--- src/rtl/ps2_pkg.sv ---
`default_nettype none
// ============================================================================
// Module      : ps2_pkg
// Description : Shared PS/2 types and timing defaults for host transmitter and
//               keyboard receiver.
// Revision    : 1.0 - initial release
// ============================================================================
package ps2_pkg;

    localparam int unsigned c_DEF_INHIBIT_CYC = 5000;    // 100 us at 50 MHz
    localparam int unsigned c_DEF_TIMEOUT_CYC = 750000;  // 15 ms at 50 MHz

    typedef enum logic [2:0] {
        ST_IDLE     = 3'd0,
        ST_INHIBIT  = 3'd1,
        ST_REQ      = 3'd2,
        ST_BITS     = 3'd3,
        ST_ACK      = 3'd4,
        ST_WAIT_REL = 3'd5,
        ST_FIN      = 3'd6
    } ps2_tx_state_e;

    function automatic logic ps2_odd_parity(input logic [7:0] data);
        return ~^data;
    endfunction

    // Counter width covering the longer of the two timing intervals.
    function automatic int unsigned ps2_cnt_width(input int unsigned a, input int unsigned b);
        int unsigned m;
        m = (a > b) ? a : b;
        return (m > 1) ? int'($clog2(m)) : 1;
    endfunction

endpackage
`default_nettype wire

--- src/rtl/ps2_host_tx_if.sv ---
`default_nettype none
// ============================================================================
// Module      : ps2_host_tx_if
// Description : Command handshake and raw PS/2 line bundle for ps2_host_tx.
// Revision    : 1.0 - initial release
// ============================================================================
interface ps2_host_tx_if;

    logic [7:0] tx_data;
    logic       start;
    logic       busy;
    logic       done;
    logic       err;
    logic       ps2_clk_i;
    logic       ps2_dat_i;
    logic       ps2_clk_oe;
    logic       ps2_dat_oe;

    modport master (
        output tx_data, start, ps2_clk_i, ps2_dat_i,
        input  busy, done, err, ps2_clk_oe, ps2_dat_oe
    );

    modport slave (
        input  tx_data, start, ps2_clk_i, ps2_dat_i,
        output busy, done, err, ps2_clk_oe, ps2_dat_oe
    );

endinterface
`default_nettype wire

--- src/rtl/ps2_sync.sv ---
`default_nettype none
// ============================================================================
// Module      : ps2_sync
// Description : Two-flop synchronizer with falling-edge detect for one PS/2 line.
// Revision    : 1.0 - initial release
// ============================================================================
module ps2_sync (
    input  logic clk,
    input  logic rst,
    input  logic i_line,
    output logic o_level,
    output logic o_fe
);

    logic meta_q, meta_d;
    logic sync_q, sync_d;
    logic prev_q, prev_d;

    always_comb begin
        meta_d = i_line;
        sync_d = meta_q;
        prev_d = sync_q;
    end

    // Idle PS/2 lines are pulled high, so reset to 1 to avoid a false edge.
    always_ff @(posedge clk or posedge rst) begin
        if (rst) begin
            meta_q <= 1'b1;
            sync_q <= 1'b1;
            prev_q <= 1'b1;
        end else begin
            meta_q <= meta_d;
            sync_q <= sync_d;
            prev_q <= prev_d;
        end
    end

    assign o_level = sync_q;
    assign o_fe    = prev_q & ~sync_q;

endmodule
`default_nettype wire

--- src/rtl/ps2_host_tx.sv ---
`default_nettype none
// ============================================================================
// Module      : ps2_host_tx
// Description : PS/2 host-to-device command transmitter (open-drain enables).
//               Define PS2_TX_ACK_CHECK_EN to sample the device acknowledge.
// Revision    : 1.0 - initial release
// ============================================================================
module ps2_host_tx
    import ps2_pkg::*;
#(
    parameter int unsigned INHIBIT_CYC = c_DEF_INHIBIT_CYC,
    parameter int unsigned TIMEOUT_CYC = c_DEF_TIMEOUT_CYC
) (
    input  logic          clk,
    input  logic          rst,
    ps2_host_tx_if.slave  bus
);

    localparam int unsigned c_cnt_w = ps2_cnt_width(INHIBIT_CYC, TIMEOUT_CYC);
    localparam logic [c_cnt_w-1:0] c_inh_last = c_cnt_w'(INHIBIT_CYC - 1);
    localparam logic [c_cnt_w-1:0] c_tmo_last = c_cnt_w'(TIMEOUT_CYC - 1);
    localparam logic [c_cnt_w-1:0] c_cnt_one  = c_cnt_w'(1);

`ifdef PS2_TX_ACK_CHECK_EN
    localparam ps2_tx_state_e c_after_stop = ST_ACK;
`else
    localparam ps2_tx_state_e c_after_stop = ST_WAIT_REL;
`endif

    ps2_tx_state_e      state_q, state_d;
    logic [c_cnt_w-1:0] cnt_q, cnt_d;
    logic [3:0]         bit_q, bit_d;
    logic [7:0]         data_q, data_d;
    logic               par_q, par_d;
    logic               drv_q, drv_d;
    logic               err_q, err_d;

    logic w_clk_lvl, w_clk_fe;
    logic w_dat_lvl, w_dat_fe_unused;
    logic w_clk_oe, w_dat_oe, w_busy, w_done, w_tmo;

    ps2_sync u_sync_clk (
        .clk     (clk),
        .rst     (rst),
        .i_line  (bus.ps2_clk_i),
        .o_level (w_clk_lvl),
        .o_fe    (w_clk_fe)
    );

    ps2_sync u_sync_dat (
        .clk     (clk),
        .rst     (rst),
        .i_line  (bus.ps2_dat_i),
        .o_level (w_dat_lvl),
        .o_fe    (w_dat_fe_unused)
    );

    assign w_tmo = (cnt_q == c_tmo_last);

    always_comb begin
        state_d  = state_q;
        cnt_d    = cnt_q;
        bit_d    = bit_q;
        data_d   = data_q;
        par_d    = par_q;
        drv_d    = drv_q;
        err_d    = err_q;
        w_clk_oe = 1'b0;
        w_dat_oe = 1'b0;
        w_busy   = 1'b1;
        w_done   = 1'b0;

        case (state_q)
            ST_IDLE: begin
                w_busy = 1'b0;
                if (bus.start) begin
                    data_d  = bus.tx_data;
                    par_d   = ps2_odd_parity(bus.tx_data);
                    cnt_d   = '0;
                    bit_d   = '0;
                    drv_d   = 1'b0;
                    err_d   = 1'b0;
                    state_d = ST_INHIBIT;
                end
            end

            ST_INHIBIT: begin
                w_clk_oe = 1'b1;
                if (cnt_q == c_inh_last) begin
                    w_dat_oe = 1'b1;
                    cnt_d    = '0;
                    state_d  = ST_REQ;
                end else begin
                    cnt_d = cnt_q + c_cnt_one;
                end
            end

            // Clock released with data low: the start bit stays driven in BITS
            // until the device's first falling edge.
            ST_REQ: begin
                w_dat_oe = 1'b1;
                drv_d    = 1'b1;
                cnt_d    = cnt_q + c_cnt_one;
                state_d  = ST_BITS;
            end

            ST_BITS: begin
                w_dat_oe = drv_q;
                if (w_clk_fe) begin
                    cnt_d = '0;
                    bit_d = bit_q + 4'd1;
                    if (bit_q < 4'd8) begin
                        drv_d = ~data_q[bit_q[2:0]];
                    end else if (bit_q == 4'd8) begin
                        drv_d = ~par_q;
                    end else begin
                        drv_d   = 1'b0;
                        state_d = c_after_stop;
                    end
                end else if (w_tmo) begin
                    drv_d   = 1'b0;
                    err_d   = 1'b1;
                    state_d = ST_FIN;
                end else begin
                    cnt_d = cnt_q + c_cnt_one;
                end
            end

            ST_ACK: begin
                if (w_clk_fe) begin
                    cnt_d   = '0;
                    err_d   = w_dat_lvl;
                    state_d = ST_WAIT_REL;
                end else if (w_tmo) begin
                    err_d   = 1'b1;
                    state_d = ST_FIN;
                end else begin
                    cnt_d = cnt_q + c_cnt_one;
                end
            end

            ST_WAIT_REL: begin
                if (w_clk_lvl && w_dat_lvl) begin
                    cnt_d   = '0;
                    state_d = ST_FIN;
                end else if (w_tmo) begin
                    err_d   = 1'b1;
                    state_d = ST_FIN;
                end else begin
                    cnt_d = cnt_q + c_cnt_one;
                end
            end

            ST_FIN: begin
                w_busy  = 1'b0;
                w_done  = 1'b1;
                state_d = ST_IDLE;
            end

            default: begin
                w_busy  = 1'b0;
                state_d = ST_IDLE;
            end
        endcase
    end

    always_ff @(posedge clk or posedge rst) begin
        if (rst) begin
            state_q <= ST_IDLE;
            cnt_q   <= '0;
            bit_q   <= '0;
            data_q  <= '0;
            par_q   <= 1'b0;
            drv_q   <= 1'b0;
            err_q   <= 1'b0;
        end else begin
            state_q <= state_d;
            cnt_q   <= cnt_d;
            bit_q   <= bit_d;
            data_q  <= data_d;
            par_q   <= par_d;
            drv_q   <= drv_d;
            err_q   <= err_d;
        end
    end

    // Line enables decode straight from registered state so reset releases
    // both lines in the same cycle it is asserted.
    assign bus.ps2_clk_oe = w_clk_oe;
    assign bus.ps2_dat_oe = w_dat_oe;
    assign bus.busy       = w_busy;
    assign bus.done       = w_done;
    assign bus.err        = err_q;

endmodule
`default_nettype wire

--- src/flat_wrapper.sv ---
// flat-port wrapper written by rule: the top's interface ports become plain ports
module ps2_host_tx_flat import ps2_pkg::*;
#(
    parameter int unsigned INHIBIT_CYC = c_DEF_INHIBIT_CYC,
    parameter int unsigned TIMEOUT_CYC = c_DEF_TIMEOUT_CYC
)
  (clk, rst, bus_tx_data, bus_start, bus_ps2_clk_i, bus_ps2_dat_i, bus_busy, bus_done, bus_err, bus_ps2_clk_oe, bus_ps2_dat_oe);
  ps2_host_tx_if bus_i ();
  input  logic clk;
  input  logic rst;
  input wire logic [$bits(bus_i.tx_data)-1:0] bus_tx_data;
  input wire logic [$bits(bus_i.start)-1:0] bus_start;
  input wire logic [$bits(bus_i.ps2_clk_i)-1:0] bus_ps2_clk_i;
  input wire logic [$bits(bus_i.ps2_dat_i)-1:0] bus_ps2_dat_i;
  output wire logic [$bits(bus_i.busy)-1:0] bus_busy;
  output wire logic [$bits(bus_i.done)-1:0] bus_done;
  output wire logic [$bits(bus_i.err)-1:0] bus_err;
  output wire logic [$bits(bus_i.ps2_clk_oe)-1:0] bus_ps2_clk_oe;
  output wire logic [$bits(bus_i.ps2_dat_oe)-1:0] bus_ps2_dat_oe;
  assign bus_i.tx_data = bus_tx_data;
  assign bus_i.start = bus_start;
  assign bus_i.ps2_clk_i = bus_ps2_clk_i;
  assign bus_i.ps2_dat_i = bus_ps2_dat_i;
  assign bus_busy = bus_i.busy;
  assign bus_done = bus_i.done;
  assign bus_err = bus_i.err;
  assign bus_ps2_clk_oe = bus_i.ps2_clk_oe;
  assign bus_ps2_dat_oe = bus_i.ps2_dat_oe;
  ps2_host_tx #(.INHIBIT_CYC(INHIBIT_CYC), .TIMEOUT_CYC(TIMEOUT_CYC)) u_core (.clk(clk), .rst(rst), .bus(bus_i));
endmodule
--- config.mk ---
export PLATFORM = ihp-sg13g2
export DESIGN_NAME = ps2_host_tx_flat
export DESIGN_NICKNAME = d
export VERILOG_FILES = /design/src/rtl/ps2_pkg.sv /design/src/rtl/ps2_host_tx_if.sv /design/src/rtl/ps2_sync.sv /design/src/rtl/ps2_host_tx.sv /design/src/flat_wrapper.sv
export SDC_FILE = /design/constraint.sdc
export NUM_CORES = 1
export LEC_CHECK = 0
export ABC_AREA = 1
export BUFFER_PORTS_ARGS = -buffer_cell sg13g2_buf_4
export CAP_MARGIN = 40
export CORE_UTILIZATION = 55
export CTS_CLUSTER_DIAMETER = 60
export CTS_CLUSTER_SIZE = 7
export DETAILED_ROUTE_END_ITERATION = 6
export GPL_TIMING_DRIVEN = 0
export PLACE_DENSITY_LB_ADDON = 0.12
export SYNTH_ARGS = -nofsm -noshare
export SYNTH_HDL_FRONTEND = slang
export SYNTH_HIERARCHICAL = 1
export SYNTH_SLANG_ARGS = --single-unit
--- constraint.sdc ---
create_clock -name clk -period 1.2 [get_ports clk]
set_input_delay 0.18 -clock clk [delete_from_list [all_inputs] [get_ports clk]]
set_output_delay 0.18 -clock clk [all_outputs]
set_load 0.1 [all_outputs]
==> results.md, run 1 <==
- Status: complete, but fails checks
- Violated checks: negative setup slack
- First-pass GRT wire length: around 14000 µm
- Share of total power in the clock network: slightly below 10%
- Overall routing resource usage: ~7.8%
- CTS tree: done
- RSZ-0062 raised after global routing: true
- Clock latency on the worst-skew pair: between 0.2 and 0.25 ns
- # rows: 23
- CTS buffer count: 9
- Cell count after synthesis: around 310
- Hold buffers post-CTS: 0
- Slowest stage delay, CP: ~0.21 ns
- Final period util: 118.2%
- Final Util: about three quarters
- Layout area overhead: 27.76%
- Final wirelength: 9616 µm
- Chip width: 125.5 µm
- Via density: 6.187
- Gp weighted congestion: 0.4673
- Die height: 125.5 µm
- VDD IR max: 25.71 mV
- Root Driver: buf_4
- Core ar.: roughly 7800 µm²
- Syn Nets: 327
- Post-route insts no fill: 411
- Net Sw Frac: between 30% and 40%
- Die ar.: 15750 µm²
- Commonest non-fill, non-tap cells in the layout: 53 x buf_1, 38 x inv_1, 31 x nand2_1
- Detailed Place HPWL: about 6100 µm
- Number of synthesis warnings: 6
- Combinational group share of total power: about half
- Filler instances: around 360
- Pleak: ~0.17 µW
- Total power: between 6000 and 7000 µW
- Relative slew slack: roughly 90%
- Avg WL per Cell: 23.40 µm
- Time the worst path needs with I/O delays and setup: between 1 and 1.5 ns
- Synthesized cell area: between 4000 and 5000 µm²
- Commonest non-fill, non-tap cell in the layout: buf_1
- CTS clk-pin slew, worst paths: 0.05 ns
- # IOs: 18
- Slowest-stage cell, CP: o21ai_1
- Fin worst setup slack: -0.2188 ns
- CTS sink count: 43
- MaxCap Viol Count: 0
- Kind of critical path: reg2out
- Placement Cell Area: about 4800 µm²
- Share of layout cells above drive strength 1: between 30 and 40%
- Peak Freq: 704.8 MHz
- Starting Density: 57.71%
- CP max FO: 3
- Metal4 WL: roughly 840 µm
- Final hold vios: 0
- Flop pwr share: about two fifths
- Placed instance count: approximately 340
- Grt ovf: 0
- Final Slew Violations: 0
- Avg Synthesized Cell Area: 14.34 µm²
- Number of global-route vias before repair: 2317
- Critical path capture point type: primary output
- Worst Path Arrival: between 1 and 1.5 ns
- Worst-path cell chain: inv_2 -> nand2_2 -> nor4_2 -> nand3_1 -> o21ai_1 -> buf_8
- Final Setup Violations: 15
- Max-fanout violation count: 0
- PortBufs: 17
- Well Taps: 0
- Detailed-route via count: approximately 2500
- Pin count of the biggest net entering global routing: 9
- # diodes: 0
- Final ANT Viol Nets: 0
- H-tree Lvls: 3
- PwrDens: roughly 1100 nW/µm²
- Initial antenna violation count: 0
- Metal2 wire length: 5069 µm
- Req. time, crit path: 1.02 ns
- Post-route DRC: 0
- Int Pwr: 4064 µW
- Final nets: 421
- Clock Path Buffers: 2
- 1st-pass router iterations: 4
- Switch Pwr: ~2300 µW
- 1st-iter DRT viols: between 200 and 300
- Clk_skew: between 0.007 and 0.008 ns
- Worst min path class: in2reg
- Tightest Pin Transition: approximately 0.25 ns
- DR WL Metal3: about 3700 µm
- Critical Path Start Type: flop
- Final Cell Area: approximately 5800 µm²
sequential cells by signal, indices dropped and copies added (netlist names):
register                   flops
u_core/u_sync_dat/o_level      1
u_core/u_sync_clk/prev_q       1
u_core/cnt_q                  20
u_core/drv_q                   1
u_core/bit_q                   4
u_core/state_q                 3
u_core/u_sync_dat/meta_q       1
u_core/u_sync_clk/o_level      1
u_core/par_q                   1
u_core/bus.err                 1
u_core/data_q                  8
u_core/u_sync_clk/meta_q       1
power by group through the flow:
stage | logic [µW] | registers (µW) | clock network (µW)
detailed placement | 2190 | 2670 | 0
CTS | 2450 | 2640 | 642
floorplan | 1630 | 2670 | 0
global route | 3310 | 2680 | 703
global placement | 2110 | 2670 | 0
finish | 3070 | 2660 | 626
worst paths after layout:
path | from | end | slack [ns] | depth (start not counted)
worst min register to register | u_core/u_sync_dat/meta_q | u_core/u_sync_dat/o_level | 0.20 | 0
worst max-delay path | u_core/cnt_q[19] | bus_ps2_dat_oe | -0.22 | 6
max in group asynchronous | rst | u_core/cnt_q[0] | 0.35 | 5
worst max register to register | u_core/cnt_q[0] | u_core/cnt_q[6] | -0.08 | 10
min in group asynchronous | rst | u_core/u_sync_dat/meta_q | 0.18 | 2
worst min-delay path | bus_ps2_clk_i | u_core/u_sync_clk/meta_q | 0.06 | 2
critical path, delay by kind of cell (launching register included):
kind            cells  cell delay [ns]
simple gates        3             0.38
compound gates      1             0.21
flops               1             0.20
buf+inv             2             0.20
final cells by class:
class	count	area, µm²	area share, %
Clock inverter	5	27.22	0.4730
Buffer	1	23.59	0.4100
Inverter	54	372.0	6.465
Clock buffer	9	130.6	2.271
Sequential cell	43	2137	37.15
Multi-Input combinational cell	216	2195	38.16
Timing Repair Buffer	83	867.3	15.07
metal layers:
| metal | GRT usage [%] | part of all wire (%) |
|---|---|---|
| Metal5 | 0 | 0.21 |
| Metal4 | 0.09088 | 8.7 |
| Metal3 | 11.46 | 38 |
| Metal2 | 21.05 | 53 |
timing repair:
item	in CTS	in global routing
resized for setup	33	49
setup buffers	29	38
setup endpoints to repair	35	35
pin swaps	15	34
stage by stage:
| stage | setup TNS, ns | hold slack, ns | setup slack [ns] |
|---|---|---|---|
| global route | -2.616 | 0.03577 | -0.3073 |
| detailed placement | -5.514 | 0.1899 | -0.2882 |
| CTS | -0.1929 | 0.05375 | -0.1423 |
| finish | -0.6833 | 0.06331 | -0.2188 |
| global placement | -9.753 | 0.1856 | -0.2395 |
| floorplan | -4.226 | 0.1836 | -0.6608 |
(Power assumes the default switching activity.)
==> run 2: changes to the inputs <==
--- a/config.mk
+++ b/config.mk
@@ -7,8 +7,7 @@
 export LEC_CHECK = 0
 export ABC_AREA = 1
 export BUFFER_PORTS_ARGS = -buffer_cell sg13g2_buf_4
-export CAP_MARGIN = 40
-export CORE_UTILIZATION = 55
+export CORE_UTILIZATION = 54
 export CTS_CLUSTER_DIAMETER = 60
 export CTS_CLUSTER_SIZE = 7
 export DETAILED_ROUTE_END_ITERATION = 6
==> constraint.sdc (replaced) <==
create_clock -name clk -period 1.15 [get_ports clk]
set_input_delay 0.1725 -clock clk [delete_from_list [all_inputs] [get_ports clk]]
set_output_delay 0.1725 -clock clk [all_outputs]
set_load 0.1 [all_outputs]
==> run 2 against run 1 <==
Compared with the run above: the run still ends with negative setup slack unresolved; clock-buffer cell count is the same; power increased by 13%; setup slack better by 0.039 ns; critical endpoint unchanged; largest power group unchanged.
==> results.md, run 2 (same netlist as run 1, synthesis figures left out) <==
- Root Driver: buf_4
- Final ANT Viol Nets: 0 (unchanged)
- Final period util: 115.7%
- Final nets: 446 (+5.9%)
- Final Setup Violations: 33 (+18)
- Filler instances: 314 (-12%)
- Share of total power in the clock network: 9.1% (-0.7 points)
- Max-fanout violation count: 0 (unchanged)
- Worst Path Arrival: 1.16 ns (-0.08 ns)
- H-tree Lvls: 3 (unchanged)
- VDD IR max: 11.86 mV (-54%)
- 1st-pass router iterations: 4 (unchanged)
- Critical path capture point type: primary output
- Final Slew Violations: 0 (unchanged)
- DR WL Metal3: 3788 µm (+2.7%)
- 1st-iter DRT viols: 201 (-20%)
- Pleak: 0.1621 µW (-2.5%)
- Worst-path cell chain: inv_1 -> nand3_1 -> nor2_1 -> nand3_1 -> o21ai_1 -> buf_8
- Commonest non-fill, non-tap cells in the layout: 72 x buf_1, 40 x inv_1, 30 x nand2_1
- Req. time, crit path: 0.98 ns (-0.04 ns)
- CTS buffer count: 9 (unchanged)
- Detailed-route via count: 2602 (+2.3%)
- Final wirelength: 9885 µm (+2.8%)
- # rows: 23 (unchanged)
- Critical Path Start Type: flop
- Fin Hold WS: 0.06360 ns (+0.0002945 ns)
- First-pass GRT wire length: 14670 µm (+6.4%)
- Final hold vios: 0 (unchanged)
- Number of global-route vias before repair: 2424 (+4.6%)
- Avg WL per Cell: 22.67 µm (-3.1%)
- PortBufs: 17 (unchanged)
- Top Metal Used: Metal4
- Worst path buffer plus inverter count: 2 (unchanged)
- Metal4 WL: 775 µm (-7.5%)
- Final Cell Area: 6093 µm² (+5.9%)
- Die height: 126.3 µm (+0.67%)
- Initial antenna violation count: 0 (unchanged)
- Kind of critical path: reg2out
- CP max FO: 5 (+2)
- Largest register FFs: 20 (unchanged)
- Core ar.: 7887 µm² (+1.1%)
- Gp weighted congestion: 0.4826 (+3.3%)
- Violated checks: negative setup slack
- Clk_skew: 0.01484 ns (+0.007597 ns)
- PwrDens: 1179 nW/µm² (+6.8%)
- Slowest stage delay, CP: 0.21 ns (about the same)
- # IOs: 18 (unchanged)
- Largest registers: u_core/cnt_q: 20 flops, u_core/data_q: 8 flops, u_core/bit_q: 4 flops
- Overall routing resource usage: 8.253% (+0.41 points)
- Clock Path Buffers: 2 (unchanged)
- Worst path most repeated cell: nand3_1
- Share of layout cells above drive strength 1: 33.94% (+1.1 points)
- CTS sink count: 43 (unchanged)
- # diodes: 0 (unchanged)
- Status: complete, but fails checks
- Grt ovf: 0 (unchanged)
- Well Taps: 0 (unchanged)
- Layout area overhead: 35.29%
- Fin worst setup slack: -0.1803 ns (+0.03851 ns)
- Post-route DRC: 0 (unchanged)
- Flop pwr share: 38.5% (-3.4 points)
- CTS tree: done
- Clock latency on the worst-skew pair: 0.23 ns (about the same)
- Worst path top cell family by delay: simple AND/OR/NAND/NOR gates
- Commonest non-fill, non-tap cell in the layout: buf_1
- Metal2 wire length: 5320 µm (+5.0%)
- CTS clk-pin slew, worst paths: 0.05 ns (about the same)
- MaxCap Viol Count: 0 (unchanged)
- RSZ-0062 raised after global routing: true
- Switch Pwr: 2527 µW (+10%)
- Slowest-stage cell, CP: dfrbpq_2
- Reg with most FFs: u_core/cnt_q
- Pin count of the biggest net entering global routing: 9 (unchanged)
- Net Sw Frac: 35.19% (-0.84 points)
- Peak Freq: 751.7 MHz
- Detailed Place HPWL: 5878 µm (-3.6%)
- Worst min path class: in2reg
- Tightest Pin Transition: 0.2320 ns (-0.02150 ns)
- Placement Cell Area: 4828 µm² (+0.15%)
- Die ar.: 15960 µm² (+1.3%)
- Chip width: 126.3 µm (+0.67%)
- Starting Density: 57.10% (-0.61 points)
- Combinational group share of total power: 52.4% (+4.1 points)
- Via density: 5.968 (-3.5%)
- Time the worst path needs with I/O delays and setup: 1.330 ns
- Relative slew slack: 90.75% (+0.86 points)
- Int Pwr: 4654 µW (+15%)
[run 2: final timing paths]
| path | cells after the start | from | slack, ns | endpoint |
|---|---|---|---|---|
| hold reg to reg | 0 | u_core/u_sync_clk/meta_q | 0.20 | u_core/u_sync_clk/o_level |
| setup / recovery | 6 | u_core/cnt_q[17] | -0.18 | bus_ps2_dat_oe |
| max in group asynchronous | 5 | rst | 0.26 | u_core/data_q[2] |
| min in group asynchronous | 2 | rst | 0.17 | u_core/u_sync_dat/meta_q |
| setup reg to reg | 10 | u_core/state_q[1] | -0.16 | u_core/cnt_q[18] |
| hold / removal | 2 | bus_ps2_dat_i | 0.06 | u_core/u_sync_dat/meta_q |
[run 2: layout make-up]
cell class                 instances  area [µm²]  area share [%]
clock inverter                     5       27.22          0.4467
sequential                        43        2137           35.08
inverter                          54       372.0           6.105
clock buffer                       9       130.6           2.144
multi-input combinational        216        2250           36.93
timing repair buffer             108        1152           18.91
buffer                             1       23.59          0.3871
[run 2: power by group through the flow]
| stage | Clock [µW] | Combinational (µW) | Sequential, µW |
|---|---|---|---|
| 5_1_grt | 738 | 4020 | 2790 |
| 3_3_place_gp | 0 | 2190 | 2790 |
| 4_1_cts | 661 | 3180 | 2760 |
| 3_5_place_dp | 0 | 2250 | 2790 |
| 6_report | 655 | 3760 | 2770 |
| 2_1_floorplan | 0 | 1700 | 2790 |
[run 2: metrics by stage]
step	cells	utilization [%]	setup WS (ns)	power (µW)	TNS, ns
2_1_floorplan	314	-	-0.7033	4486	-5.428
3_3_place_gp	331	60.39	-0.2565	4980	-12.26
3_5_place_dp	340	61.21	-0.3275	5039	-6.864
4_1_cts	412	72.74	-0.1645	6601	-0.6300
5_1_grt	436	77.25	-0.2902	7552	-5.066
6_report	436	77.25	-0.1803	7182	-2.299
[run 2: layer usage]
layer / vias to the layer above / GRT usage (%)
Metal1: 1302 / -
Metal2: 1185 / 22.51
Metal3: 115 / 11.76
Metal4: 0 / 0.1197
Metal5: - / 0
[run 2: worst reg2reg max path, stage by stage (launching register included)]
cell      delay [ns]
dfrbpq_2        0.23
buf_8           0.09
nor2_2          0.04
nand3_1         0.08
buf_1           0.09
nand3_1         0.12
nor3_2          0.20
nand3_1         0.16
buf_1           0.11
nand2_2         0.03
a21oi_2         0.03
[run 2: repair_timing]
| item | in CTS | in global routing |
|---|---|---|
| setup endpoints to repair | 37 | 40 |
| hold buffers | 0 | 0 |
| pin swaps | 27 | 38 |
| resized for setup | 72 | 35 |
| setup buffers | 116 | 32 |
==> run 3: changes to the inputs <==
--- a/config.mk
+++ b/config.mk
@@ -7,7 +7,7 @@
 export LEC_CHECK = 0
 export ABC_AREA = 1
 export BUFFER_PORTS_ARGS = -buffer_cell sg13g2_buf_4
-export CORE_UTILIZATION = 54
+export CORE_UTILIZATION = 55
 export CTS_CLUSTER_DIAMETER = 60
 export CTS_CLUSTER_SIZE = 7
 export DETAILED_ROUTE_END_ITERATION = 6
==> constraint.sdc (replaced) <==
create_clock -name clk -period 1.4 [get_ports clk]
set_input_delay 0.21 -clock clk [delete_from_list [all_inputs] [get_ports clk]]
set_output_delay 0.21 -clock clk [all_outputs]
set_load 0.1 [all_outputs]
==> run 3 against run 2 <==
Compared with the run above: via count down 14%; clock skew down 0.011 ns; final cell count down 15%; largest power group is now registers; sequential power down 18%; highest routed layer unchanged; core utilization down 11 points; first-iteration DRC count down 14%; clock power down 17%; hold slack better by 0.029 ns; setup slack better by 0.19 ns; the flow now finishes without violations.
==> results.md, run 3 (same netlist as run 1, synthesis figures left out) <==
- HP Start: bus_ps2_clk_i
- MaxCap Viol Count: 0 (unchanged)
- Number of global-route vias before repair: 2170 (-10%)
- Largest registers: u_core/cnt_q: 20 flops, u_core/data_q: 8 flops, u_core/bit_q: 4 flops
- Initial antenna violation count: 0 (unchanged)
- Metal4 WL: 488 µm (-37%)
- Final nets: 379 (-15%)
- Fin worst setup slack: 0.009343 ns (+0.1897 ns)
- Slowest-stage cell, CP: dfrbpq_1
- Overall routing resource usage: 7.346% (-0.91 points)
- Final period util: 99.33%
- CP max FO: 4 (-1)
- Flop pwr share: 47.3% (+8.8 points)
- # diodes: 0 (unchanged)
- Share of layout cells above drive strength 1: 24.39% (-9.6 points)
- Gp weighted congestion: 0.4584 (-5.0%)
- Relative slew slack: 90.14% (-0.61 points)
- H-tree Lvls: 3 (unchanged)
- Clock Path Buffers: 2 (unchanged)
- Commonest non-fill, non-tap cells in the layout: 44 x inv_1, 44 x nand2_1, 32 x dfrbpq_1
- CTS buffer count: 9 (unchanged)
- Combinational group share of total power: 41.4% (-11 points)
- Worst path top cell family by delay: simple AND/OR/NAND/NOR gates
- Time the worst path needs with I/O delays and setup: around 1.4 ns
- 1st-iter DRT viols: 173 (-14%)
- Post-route DRC: 0 (unchanged)
- Final ANT Viol Nets: 0 (unchanged)
- Chip width: 125.5 µm (-0.66%)
- Final Cell Area: 5182 µm² (-15%)
- Die ar.: 15750 µm² (-1.3%)
- Detailed-route via count: 2248 (-14%)
- Avg WL per Cell: 22.16 µm (-2.3%)
- Critical Path Start Type: flop
- CTS clk-pin slew, worst paths: 0.05 ns (about the same)
- Filler instances: 382 (+22%)
- PwrDens: 931.4 nW/µm² (-21%)
- Pin count of the biggest net entering global routing: 9 (unchanged)
- Root Driver: buf_4
- RSZ-0062 raised after global routing: true
- Crit path depth: 5 (-1)
- CTS tree: done
- Slowest stage delay, CP: 0.23 ns (+0.02 ns)
- Clk_skew: 0.004087 ns (-0.01075 ns)
- Flop-to-flop setup slack: 0.11 ns (+0.27 ns)
- Starting Density: 57.71% (+0.61 points)
- Largest register FFs: 20 (unchanged)
- # IOs: 18 (unchanged)
- DR WL Metal3: 3353 µm (-11%)
- Switch Pwr: 1715 µW (-32%)
- Worst min path class: in2reg
- Placement Cell Area: 4821 µm² (-0.15%)
- 1st-pass router iterations: 4 (unchanged)
- Share of total power in the clock network: 11.3% (+2.2 points)
- PortBufs: 17 (unchanged)
- Core ar.: 7804 µm² (-1.1%)
- Final Slew Violations: 0 (unchanged)
- CTS sink count: 43 (unchanged)
- Setup WS pre-CTS: -0.08516 ns (+0.2423 ns)
- First-pass GRT wire length: 12790 µm (-13%)
- Final Setup Violations: 0 (-100%)
- Worst path buffer plus inverter count: 1 (-1)
- # rows: 23 (unchanged)
- Peak Freq: just over 700 MHz
- Critical path capture point type: primary output
- Final wirelength: 8176 µm (-17%)
- Fin Hold WS: 0.09215 ns (+0.02855 ns)
- Well Taps: 0 (unchanged)
- Grt ovf: 0 (unchanged)
- CP Launch Point: u_core/cnt_q[8]
- Metal2 wire length: 4334 µm (-19%)
- Kind of critical path: reg2out
- Req. time, crit path: 1.19 ns (+0.21 ns)
- Layout area overhead: 15.07%
- Reg2reg path depth: 11 (+1)
- Int Pwr: 3111 µW (-33%)
- Die height: 125.5 µm (-0.66%)
- Clock latency on the worst-skew pair: 0.23 ns (about the same)
- Worst-path cell chain: nand2_2 -> nor4_2 -> nand3_1 -> o21ai_1 -> buf_8
- Max-fanout violation count: 0 (unchanged)
- Worst reg2reg path startpoint: u_core/state_q[1]
- Worst Path Arrival: 1.18 ns (+0.02 ns)
- Reg with most FFs: u_core/cnt_q
- Final hold vios: 0 (unchanged)
- Via density: 6.092 (+2.1%)
- Detailed Place HPWL: 6003 µm (+2.1%)
- VDD IR max: 17.36 mV (+46%)
- Pleak: 0.1936 µW (+19%)
- Final Util: 66.40% (-11 points)
- Status: finished clean
- CP endpoint: bus_ps2_dat_oe
- FF-to-FF End: u_core/data_q[1]
- Tightest Pin Transition: 0.2473 ns (+0.01529 ns)
- Net Sw Frac: 35.53% (+0.34 points)
## run 3: stage by stage
stage | setup TNS (ns) | power [µW] | cells
final | 0 | 4826 | 369
after global routing | -0.1037 | 5098 | 369
after global placement | -0.6193 | 4107 | 331
after CTS | -0.06938 | 4752 | 354
after detailed placement | -0.8980 | 4161 | 339
after floorplan | -0.5888 | 3685 | 314
## run 3: worst min-delay path by stage
stage,endpoint,cells past startpoint,slack (ns)
5_1_grt,u_core/u_sync_clk/meta_q,2,0.06
3_5_place_dp,u_core/u_sync_clk/o_level,0,0.19
3_3_place_gp,u_core/u_sync_dat/o_level,0,0.19
2_1_floorplan,u_core/u_sync_clk/o_level,0,0.18
6_report,u_core/u_sync_clk/meta_q,2,0.09
4_1_cts,u_core/u_sync_clk/meta_q,2,0.08
## run 3: power groups by stage
stage / clock network (µW) / logic [µW] / registers, µW
2_1_floorplan: 0 / 1390 / 2290
3_3_place_gp: 0 / 1810 / 2290
3_5_place_dp: 0 / 1870 / 2290
4_1_cts: 556 / 1920 / 2280
5_1_grt: 606 / 2180 / 2310
6_report: 545 / 2000 / 2280
## run 3: cell type report
| class | instances | area [µm²] | share of cell area, % |
|---|---|---|---|
| Clock buffer | 9 | 130.6 | 2.521 |
| Sequential cell | 43 | 2126 | 41.04 |
| Buffer | 1 | 23.59 | 0.4552 |
| Multi-Input combinational cell | 216 | 2087 | 40.27 |
| Timing Repair Buffer | 41 | 444.5 | 8.578 |
| Clock inverter | 5 | 27.22 | 0.5252 |
| Inverter | 54 | 342.9 | 6.618 |
## run 3: metal layers
layer / vias up / global-route usage, % / part of all wire (%)
Metal5: - / 0 / 0
Metal4: 0 / 0.09088 / 6.0
Metal3: 87 / 11.14 / 41
Metal2: 1000 / 19.18 / 53
Metal1: 1161 / - / -
## run 3: repair_timing
| action | in CTS | in global routing |
|---|---|---|
| gates resized for setup | 4 | 22 |
| pin swaps | 2 | 9 |
| endpoints found under the setup margin | 15 | 24 |
| setup buffers | 1 | 15 |
| hold buffers | 0 | 0 |
